==> src/rtl/ctrl_pkg.sv <==
// rtl/ctrl_pkg.sv - shared states, opcodes and ALU functions for the multicycle controller
package ctrl_pkg;

    typedef enum logic [2:0] {
        ST_IDLE,
        ST_FETCH,
        ST_DECODE,
        ST_EXEC,
        ST_MEM,
        ST_WB,
        ST_HALTED
    } state_t;

    localparam logic [5:0] OP_ALU  = 6'h00;
    localparam logic [5:0] OP_ADDI = 6'h01;
    localparam logic [5:0] OP_LW   = 6'h02;
    localparam logic [5:0] OP_SW   = 6'h03;
    localparam logic [5:0] OP_BEQ  = 6'h04;
    localparam logic [5:0] OP_JMP  = 6'h05;
    localparam logic [5:0] OP_HALT = 6'h3F;

    localparam logic [3:0] ALU_ADD = 4'h0;
    localparam logic [3:0] ALU_SUB = 4'h1;

endpackage

==> src/rtl/ctrl_decode.sv <==
// rtl/ctrl_decode.sv - combinational opcode classifier
module ctrl_decode
    import ctrl_pkg::*;
#(
    parameter int OPW = 6
) (
    input  logic [OPW-1:0] i_opcode,
    output logic           o_is_alu,
    output logic           o_is_addi,
    output logic           o_is_lw,
    output logic           o_is_sw,
    output logic           o_is_beq,
    output logic           o_is_jmp,
    output logic           o_is_halt,
    output logic           o_is_illegal
);

    assign o_is_alu     = (i_opcode == OPW'(OP_ALU));
    assign o_is_addi    = (i_opcode == OPW'(OP_ADDI));
    assign o_is_lw      = (i_opcode == OPW'(OP_LW));
    assign o_is_sw      = (i_opcode == OPW'(OP_SW));
    assign o_is_beq     = (i_opcode == OPW'(OP_BEQ));
    assign o_is_jmp     = (i_opcode == OPW'(OP_JMP));
    assign o_is_halt    = (i_opcode == OPW'(OP_HALT));
    assign o_is_illegal = ~(o_is_alu | o_is_addi | o_is_lw | o_is_sw |
                            o_is_beq | o_is_jmp | o_is_halt);

endmodule

==> src/rtl/multicycle_ctrl.sv <==
// rtl/multicycle_ctrl.sv - multi-cycle control unit: PC, IR, fetch handshake and sequencing
module multicycle_ctrl
    import ctrl_pkg::*;
#(
    parameter logic [31:0] RESET_PC = 32'h0000_0000,
    parameter int          OPW      = 6
) (
    input  logic        clk,
    input  logic        rst_n,
    input  logic        start,
    output logic        imem_req,
    output logic [31:0] imem_addr,
    input  logic        imem_ack,
    input  logic [31:0] imem_rdata,
    output logic        sel_ext,
    output logic [15:0] imm16,
    output logic [25:0] imm26,
    input  logic [31:0] imm_ext,
    input  logic        alu_zero,
    output logic [3:0]  alu_op,
    output logic        alu_src_imm,
    output logic        rf_we,
    output logic        mem_to_reg,
    output logic        dmem_req,
    output logic        dmem_we,
    input  logic        dmem_ack,
    output logic [31:0] pc,
    output logic [31:0] ir,
    output logic        halted,
    output logic        illegal
);

    state_t      r_state;
    state_t      w_state_nxt;
    logic [31:0] r_pc;
    logic [31:0] w_pc_nxt;
    logic [31:0] w_pc_inc;
    logic [31:0] r_ir;
    logic        r_illegal;
    logic        w_ir_load;
    logic        w_set_illegal;

    logic w_is_alu;
    logic w_is_addi;
    logic w_is_lw;
    logic w_is_sw;
    logic w_is_beq;
    logic w_is_jmp;
    logic w_is_halt;
    logic w_is_illegal;

    ctrl_decode #(
        .OPW (OPW)
    ) u_decode (
        .i_opcode     (r_ir[31:32-OPW]),
        .o_is_alu     (w_is_alu),
        .o_is_addi    (w_is_addi),
        .o_is_lw      (w_is_lw),
        .o_is_sw      (w_is_sw),
        .o_is_beq     (w_is_beq),
        .o_is_jmp     (w_is_jmp),
        .o_is_halt    (w_is_halt),
        .o_is_illegal (w_is_illegal)
    );

    assign w_pc_inc = r_pc + 32'd1;

    always_ff @(posedge clk) begin
        if (!rst_n) begin
            r_state   <= ST_IDLE;
            r_pc      <= RESET_PC;
            r_ir      <= 32'h0;
            r_illegal <= 1'b0;
        end else begin
            r_state <= w_state_nxt;
            r_pc    <= w_pc_nxt;
            if (w_ir_load) begin
                r_ir <= imem_rdata;
            end
            if (w_set_illegal) begin
                r_illegal <= 1'b1;
            end
        end
    end

    always_comb begin
        w_state_nxt   = r_state;
        w_pc_nxt      = r_pc;
        w_ir_load     = 1'b0;
        w_set_illegal = 1'b0;
        case (r_state)
            ST_IDLE: begin
                if (start) begin
                    w_state_nxt = ST_FETCH;
                end
            end
            ST_FETCH: begin
                if (imem_ack) begin
                    w_ir_load   = 1'b1;
                    w_state_nxt = ST_DECODE;
                end
            end
            ST_DECODE: begin
                if (w_is_jmp) begin
                    w_pc_nxt    = imm_ext;
                    w_state_nxt = ST_FETCH;
                end else if (w_is_halt) begin
                    w_state_nxt = ST_HALTED;
                end else if (w_is_illegal) begin
                    w_set_illegal = 1'b1;
                    w_state_nxt   = ST_HALTED;
                end else begin
                    w_state_nxt = ST_EXEC;
                end
            end
            ST_EXEC: begin
                if (w_is_alu || w_is_addi) begin
                    w_state_nxt = ST_WB;
                end else if (w_is_lw || w_is_sw) begin
                    w_state_nxt = ST_MEM;
                end else begin
                    // Only BEQ reaches here; offset is zero-extended so branches go forward only.
                    w_pc_nxt    = alu_zero ? (w_pc_inc + imm_ext) : w_pc_inc;
                    w_state_nxt = ST_FETCH;
                end
            end
            ST_MEM: begin
                if (dmem_ack) begin
                    if (w_is_lw) begin
                        w_state_nxt = ST_WB;
                    end else begin
                        w_pc_nxt    = w_pc_inc;
                        w_state_nxt = ST_FETCH;
                    end
                end
            end
            ST_WB: begin
                w_pc_nxt    = w_pc_inc;
                w_state_nxt = ST_FETCH;
            end
            ST_HALTED: begin
                w_state_nxt = ST_HALTED;
            end
            default: begin
                w_state_nxt = ST_IDLE;
            end
        endcase
    end

    // ALU controls follow ir so they stay stable through EXEC, MEM and WB.
    always_comb begin
        alu_op = ALU_ADD;
        if (w_is_alu) begin
            alu_op = r_ir[3:0];
        end else if (w_is_beq) begin
            alu_op = ALU_SUB;
        end
    end

    assign imem_req    = (r_state == ST_FETCH);
    assign imem_addr   = r_pc;
    assign sel_ext     = w_is_jmp;
    assign imm16       = r_ir[15:0];
    assign imm26       = r_ir[25:0];
    assign alu_src_imm = w_is_addi | w_is_lw | w_is_sw;
    assign rf_we       = (r_state == ST_WB);
    assign mem_to_reg  = w_is_lw;
    assign dmem_req    = (r_state == ST_MEM);
    assign dmem_we     = (r_state == ST_MEM) & w_is_sw;
    assign pc          = r_pc;
    assign ir          = r_ir;
    assign halted      = (r_state == ST_HALTED);
    assign illegal     = r_illegal;

endmodule

==> config.mk <==
export PLATFORM = asap7
export DESIGN_NAME = multicycle_ctrl
export DESIGN_NICKNAME = d
export VERILOG_FILES = /design/src/rtl/ctrl_pkg.sv /design/src/rtl/ctrl_decode.sv /design/src/rtl/multicycle_ctrl.sv
export SDC_FILE = /design/constraint.sdc
export NUM_CORES = 1
export LEC_CHECK = 0
export ABC_AREA = 0
export BUFFER_PORTS_ARGS = -buffer_cell BUFx2_ASAP7_75t_R
export CORE_UTILIZATION = 57
export CORNER = BC
export CTS_BUF_LIST = BUFx4_ASAP7_75t_R
export DETAILED_ROUTE_END_ITERATION = 7
export GPL_ROUTABILITY_DRIVEN = 1
export PLACE_DENSITY = 0.85
export SLEW_MARGIN = 20
export SYNTH_ARGS = -nofsm -noshare
export SYNTH_HDL_FRONTEND = slang
export SYNTH_SLANG_ARGS = --single-unit
export TNS_END_PERCENT = 50
==> constraint.sdc <==
# times in ps, capacitances in fF
create_clock -name clk -period 560 [get_ports clk]
set_clock_uncertainty 20 [all_clocks]
set_input_delay 112 -clock clk [delete_from_list [all_inputs] [get_ports clk]]
set_output_delay 112 -clock clk [all_outputs]
set_load 3 [all_outputs]
# After elaboration in Yosys (flattened, before gate mapping)
# Cells that the tools add are included.
# word_totals
output_inout_bits	151
input_bits	70
elab_cells	66
register_bits	68
# classes
bitwise	9
n_reduce_logical	7
n_mux	25
addsub	2
n_eq_ne	19
# ops
operator	n
$mux W32	6
$pmux W32 S4	1
$add A32 B1 Y32 const B	1
$add A32 B32 Y32	1
$mux W3	9
$pmux W3 S7	1
$eq A6 B2 Y1 const B	2
$eq A6 B3 Y1 const B	2
$eq A3 B3 Y1 const B	3
$ne A2 B2 Y1 const B	4
$or A1 B1 Y1	8
$mux W1	7
$eq A3 B2 Y1 const B	2
$eq A6 B1 Y1 const B	1
$eq A6 B6 Y1 const B	1
$logic_not A6 Y1	1
$ne A2 B1 Y1 const B	3
$reduce_and A6 Y1	1
$mux W4	1
$reduce_bool A4 Y1	1
$eq A3 B1 Y1 const B	1
$logic_not A3 Y1	1
$reduce_and A3 Y1	1
$logic_or A1 B1 Y1	2
$and A1 B1 Y1	1

# Longest topological paths before layout
# Gate-level depths: netlist of the first run.
# depth
word_depth	11
mapped_depth	16
mapped_depth_nobuf	15

# Hierarchy
# Synthesis of the first run repeated with hierarchy kept, for this count alone.
# unflattened
cells_unflattened	1165
hier_area_um2	131.337
# by_module_without_submodules
module	area_each_um2	seq_area_each_um2	instances	cells_per_inst
multicycle_ctrl	129.660	19.829	1	1150
ctrl_decode	1.677	0.000	1	15

# Worst setup path before layout of the first run
# OpenSTA, ideal clock, no wires.
# synth_path
path_kind	input to register
startpoint	input imm_ext[1]
endpoint	register r_pc[24] (netlist: imem_addr[24])
n_path_buf	0
setup_slack_ps	122.6
arrival_time_ps	402.5
stages	13
required_time_ps	525.1
setup_ps	14.9
path_cell_list	INVx1 > FAx1 > INVx1 > OA22x2 > OR5x1 > AO21x1 > OA211x2 > OA31x2 > OA31x2 > OAI21x1 > XOR2x2 > AND5x1 > OR3x2
# synth_between
elab_chain_len	5
# synth_rtl
item	line_no	rtl
from (decl)	multicycle_ctrl.sv:18	input logic [31:0] imm_ext,
$add A32 B32 Y32	multicycle_ctrl.sv:123	w_pc_nxt = alu_zero ? (w_pc_inc + imm_ext) : w_pc_inc;
$mux W32	multicycle_ctrl.sv:123	
$mux W32	multicycle_ctrl.sv:119	end else if (w_is_lw || w_is_sw) begin
$mux W32	multicycle_ctrl.sv:117	if (w_is_alu || w_is_addi) begin
$pmux W32 S4	multicycle_ctrl.sv:91	case (r_state)
to (signal assigned)	multicycle_ctrl.sv:76	r_pc <= w_pc_nxt;
to (decl)	multicycle_ctrl.sv:35	logic [31:0] r_pc;
# Every way passes these cells. The select of a mux whose other input is x is not followed.
# A chain may end at the register's enable or synchronous reset.

# Worst setup path after layout of the first run
# layout_path
startpoint	register r_pc[0] (netlist: imem_addr[0])
endpoint	register r_pc[31] (netlist: imem_addr[31])
# layout_between
elab_chain_len	6
word_cells_on_any_way	8
# layout_rtl
item	line_no	rtl
$add A32 B1 Y32 *	multicycle_ctrl.sv:66	assign w_pc_inc = r_pc + 32'd1;
$add A32 B32 Y32	multicycle_ctrl.sv:123	
$mux W32	multicycle_ctrl.sv:123	
$mux W32	multicycle_ctrl.sv:119	
$mux W32	multicycle_ctrl.sv:117	
$pmux W32 S4 *	multicycle_ctrl.sv:91	
# Every way passes the cells marked *; elsewhere a longest branch is shown, timed or not. The select of a mux whose other input is x is not followed.

==> results of run 1 <==
per-stage QoR:
step           worst slack, ps  total power [W]  std cells  hold slack (ps)  cell area, µm²
6_report                  85.3          0.00166       1234             26.8             126
5_1_grt                   76.1          0.00170       1234             28.3             126
4_1_cts                   93.0          0.00165       1234             27.1             126
3_5_place_dp              85.6          0.00153       1218             26.9             125
3_3_place_gp              93.0          0.00152       1218             26.5             125
2_1_floorplan              123          0.00137       1030             34.1             116
synth_stat cells, types with 17 or more instances:
library cell	n	area share [%]
BUFx2	135	8.5
INVx1	119	4.5
AO21x1	107	8.1
DFFHQNx1	68	17
OA211x2	65	6.5
XNOR2x2	63	8.7
AND3x1	49	3.7
OA21x2	47	4.1
NAND2x1	42	3.2
AND2x2	39	2.9
OR3x1	32	2.4
AO221x1	31	3.9
OR2x2	26	2.0
MAJx2	22	2.5
NOR2x1	22	1.7
OAI21x1	20	2.0
OR4x1	17	1.5
worst max-delay path by stage:
stage / from / endpoint / slack, ps / depth (start not counted)
after CTS: imem_addr[0] / imem_addr[31] / 93 / 12
after global placement: imm_ext[1] / imem_addr[24] / 93 / 14
after detailed placement: imm_ext[1] / imem_addr[24] / 86 / 14
after global routing: imem_addr[0] / imem_addr[31] / 76 / 12
final: imem_addr[0] / imem_addr[31] / 85 / 12
after floorplan: imm_ext[1] / imem_addr[24] / 123 / 13
layer usage:
layer | track usage, % | share of wire [%]
M2 | 30.6 | 33
M3 | 26.8 | 48
M4 | 3.38 | 13
M5 | 4.48 | 5.7
M6 | 0 | 0
M7 | 0 | 0
state kept, by name, indices dropped and copies added (netlist names):
signal,flops
imem_addr,32
ir,32
r_state,3
illegal,1
worst min-delay path, stage by stage, from the launching register on:
cell and delay [ps]:
DFFHQNx1 36, INVx1 7, OA21x2 16
cells by family (layout without fill, tap and decap cells):
| group | Yosys count | after routing | share of synthesized area, % |
|---|---|---|---|
| AO/OA/AOI/OAI | 331 | 331 | 33.3 |
| XOR/XNOR | 84 | 84 | 11.7 |
| adder cells (fa/ha/maj) | 23 | 23 | 2.66 |
| buffers and inverters | 258 | 358 | 13.4 |
| flip-flops | 68 | 68 | 17.1 |
| AND/OR/NAND/NOR | 266 | 266 | 21.9 |
power groups by stage:
stage                     registers [W]  clock network (W)  logic, W
after floorplan                0.000333                  0   0.00104
after global placement         0.000369                  0   0.00115
after detailed placement       0.000369                  0   0.00116
after CTS                      0.000361           0.000129   0.00116
after global routing           0.000366           0.000135   0.00120
final                          0.000363           0.000129   0.00116
layout make-up:
type | instances | area, µm²
Clock inverter | 6 | 0.481
Fill cell | 1129 | 72.9
Sequential cell | 68 | 19.8
Tap cell | 104 | 3.03
Inverter | 119 | 5.21
Clock buffer | 10 | 1.02
Multi-Input combinational cell | 704 | 80.6
Timing Repair Buffer | 223 | 16.3
==> impl_metrics.yaml, run 1 <==
finish:
  final_common_cell: "BUFx2"
  fin_nets: 1196
  antenna_cells: 0
  layout_common_cells: "BUFx2 (220), INVx1 (119), AO21x1 (107)"
  area_growth_pct: 9.02
  drive_gt1_share_pct: 48.0
  utilization_pct: 63.4
routing:
  routed_wl_um: 3060
  vias: 10200
  ant_nets: 0
  viasPerCell: 8.27
  route.m3.wl_um: 1460
  firstDrtPassIters: 4
  wl_per_cell_um: 2.48
  wl_m2_um: 1020
  initialDrtViolationCount: 331
  wl_m4_um: 410
  drc: 0
power_and_ir_drop:
  power_density_nw_per_um2: 13100
  netSwitchingPower_w: 0.000763
  pwr-share-seq_pct: 21.9
  ir_worst_vdd_uv: 2840
  clockPowerShare_pct: 7.8
  p_int_w: 0.000892
  p_comb_share_pct: 70.3
  p_sw_share_pct: 46.1
  p_leak_nw: 87.4
run_status:
  status: "completed"
clock_tree:
  clockBufferDepth: 2
  cts_buffers: 9
  path_clk_slew_ps: 20
  cts_htree_levels: 3
  clock_sinks: 68
  cts-root-buf: "BUFx4"
  holdBufCountCts: 0
  cts-resized-gates: 0
  cts_tree: "done"
  cts_setup_buffers: 0
  clock_latency_ps: 49
critical_path:
  cp.arrival_ps: 496
  cp_cell_sequence: "OR5x1 > OR3x1 > OR3x1 > OR5x1 > OA211x2 > OA221x2 > OR3x1 > AOI211x1 > AO21x1 > XNOR2x1 > AND5x1 > AO221x2"
  reg2reg_to: "imem_addr[31]"
  critical_path.startpoint_type: "register"
  path_common_cell: "OR3x1"
  reg2reg_from: "imem_addr[0]"
  critical_path_buf_inv_count: 0
  crit_family: "simple AND/OR/NAND/NOR gates"
  critPathKind: "reg -> reg"
  worstPathMaxFanout: 16
  max_stage_delay_ps: 75
  slowest_stage: "OR5x1"
  reg2regPathDepth: 12
  rrSetupSlack_ps: 85
  endpoint_kind: "register"
  required_ps: 581
timing:
  maxSlewViolCount: 0
  min_period_ps: 475
  timing.fmax_ghz: 2.11
  rsz0062_at_grt: "no"
  slew-limit-headroom_pct: 38.2
  worst_pin_slew_ps: 198
  tns_ps: 0
  fin_crit_sh_pct: 84.8
  hold_viol_final: 0
  setup_viol: 0
synth:
  synth_cell_types: 47
  synth_nets: 1101
  avgSynthCellArea_um2: 0.113
  async_reset_ff_share_pct: 0
  yosysWarnings: 1
  synth_area_um2: 116
  netlist_instances: 1030
  ys.flop_type: "DFFHQNx1"
  synth-seq-cells: 68
  yosysSeqAreaShare_pct: 17.1
floorplan:
  die-area_um2: 265
  die_y_um: 16.3
  die_w_um: 16.3
  row_count: 52
  initial_core_util_pct: 58.2
  core_area_um2: 199
  ios: 221
worst_hold_path:
  hp-class: "reg -> reg"
  min_path_cells: 2
  min_from: "illegal"
  min_to: "illegal"
global_routing:
  grt_pass1_wl_um: 4590
  first_global_vias: 9083
  grt_usage_pct: 13.4
  grt_max_degree: 64
  overflow: 0
placed_design:
  place.port_buffers: 220
  hpwl_um: 2270
  gp_congestion: 0.618
job:
  cap_violations: 0
No activity file was read; power rests on OpenSTA's default activity.
==> run 2, diff against run 1 <==
==> constraint.sdc (replaced) <==
# times in ps, capacitances in fF
create_clock -name clk -period 440 [get_ports clk]
set_clock_uncertainty 20 [all_clocks]
set_input_delay 88 -clock clk [delete_from_list [all_inputs] [get_ports clk]]
set_output_delay 88 -clock clk [all_outputs]
set_load 3 [all_outputs]
==> impl_metrics.yaml, run 2 (same netlist as run 1, synthesis figures left out) <==
worst_hold_path:
  min_from: "illegal"
  min_to: "illegal"
  hp-class: "reg -> reg"
  min_path_cells: 2
floorplan:
  row_count: 52
  die_y_um: 16.3
  die_w_um: 16.3
  core_area_um2: 199
  ios: 221
  initial_core_util_pct: 58.2
  die-area_um2: 265
critical_path:
  path_common_cell: "OR3x1"
  reg2reg_from: "imem_addr[3]"
  worstPathMaxFanout: 11
  reg2regPathDepth: 12
  slowest_stage: "OR5x1"
  reg2reg_to: "imem_addr[31]"
  critPathKind: "reg -> reg"
  endpoint_kind: "register"
  cp.arrival_ps: 445
  rrSetupSlack_ps: 15
  required_ps: 460
  critical_path.startpoint_type: "register"
  cp_cell_sequence: "OR5x1 > OR3x1 > OR3x1 > OR5x1 > OA211x2 > OA221x2 > OR3x1 > AOI211x1 > AO21x1 > XNOR2x1 > AND5x1 > AO221x2"
  max_stage_delay_ps: 51
clock_tree:
  clockBufferDepth: 2
  cts-root-buf: "BUFx4"
  cts_buffers: 9
  clock_latency_ps: 49
  holdBufCountCts: 0
  cts_tree: "done"
  cts_htree_levels: 3
  cts_setup_buffers: 0
  clock_sinks: 68
  path_clk_slew_ps: 18
  cts-resized-gates: 0
finish:
  fill_cells: 1146
  final_common_cell: "BUFx2"
  stdcell_area_um2: 128
  drive_gt1_share_pct: 48.8
  fin_nets: 1214
  area_growth_pct: 10.4
  utilization_pct: 64.2
  antenna_cells: 0
  layout_common_cells: "BUFx2 (220), INVx1 (119), AO21x1 (107)"
global_routing:
  grt_pass1_wl_um: 4550
  overflow: 0
  first_global_vias: 9086
  grt_max_degree: 43
  grt_usage_pct: 13.3
placed_design:
  gp_congestion: 0.622
  place.port_buffers: 220
  hpwl_um: 2280
  placed_cell_area_um2: 127
routing:
  wl_m2_um: 1030
  initialDrtViolationCount: 367
  viasPerCell: 8.13
  wl_m4_um: 362
  routed_wl_um: 2990
  route.m3.wl_um: 1420
  wl_per_cell_um: 2.39
  firstDrtPassIters: 4
  vias: 10200
  drc: 0
  ant_nets: 0
timing:
  timing.fmax_ghz: 2.35
  rsz0062_at_grt: "no"
  setup_viol: 0
  maxSlewViolCount: 0
  min_period_ps: 425
  fin_crit_sh_pct: 96.6
  worst_pin_slew_ps: 167
  hold_viol_final: 0
  hold_ws_ps: 26.5
  slew-limit-headroom_pct: 47.8
  tns_ps: 0
run_status:
  status: "completed"
power_and_ir_drop:
  p_leak_nw: 89.6
  power_density_nw_per_um2: 16500
  ir_worst_vdd_uv: 3450
job:
  cap_violations: 0
-- run 2: cell count changes in the layout (fill, tap and decap cells not counted) --
cell,before,now
BUFx3,3,21
INVx2,2,1
INVx6,0,1
INVx5,2,0
INVx3,1,3
-- run 2: how the worst max path moves through the flow --
stage | from | to | slack [ps] | cells past startpoint
after floorplan | imm_ext[1] | imem_addr[24] | 27 | 13
after global placement | imm_ext[1] | imem_addr[24] | 8 | 14
after detailed placement | imm_ext[1] | imem_addr[24] | 3 | 14
after CTS | imem_addr[3] | imem_addr[24] | 21 | 13
after global routing | imem_addr[3] | imem_addr[24] | 9 | 13
final | imem_addr[3] | imem_addr[31] | 15 | 12
-- run 2: area by class of cell --
class                           count  area (µm²)  share of cell area, %
Multi-Input combinational cell    704        80.6                   63.0
Tap cell                          104        3.03                   2.37
Sequential cell                    68        19.8                   15.5
Timing Repair Buffer              241        17.9                   14.0
Clock inverter                      6       0.481                  0.376
Inverter                          119        5.21                   4.06
Clock buffer                       10        1.02                  0.797
-- run 2: where the power goes --
group	internal, W	total (W)	switching (W)
sequential	0.000367	0.000442	0.0000745
clock	0.0000620	0.000161	0.0000987
combinational	0.000720	0.00151	0.000793
total	0.00115	0.00212	0.000966
-- run 2: metrics by stage --
stage	instances	total power, W	setup WS [ps]
final	1252	0.00212	14.8
after floorplan	1030	0.00174	26.6
after global placement	1236	0.00194	7.64
after CTS	1252	0.00211	20.6
after detailed placement	1236	0.00196	3.50
after global routing	1252	0.00218	8.92
-- run 2: critical path: cells and delay by family (launching register included) --
kind | cells | cell delay [ps]
compound gates | 5 | 99
xor+xnor | 1 | 18
flops | 1 | 48
simple gates | 6 | 228
-- run 2: routing by layer --
layer	share of wire [%]	track usage [%]	vias up
M3	47	26.5	829
M7	0	0	-
M2	34	30.3	5372
M5	5.8	4.36	2
M6	0.033	0	0
M1	-	-	3777
M4	12	3.26	196
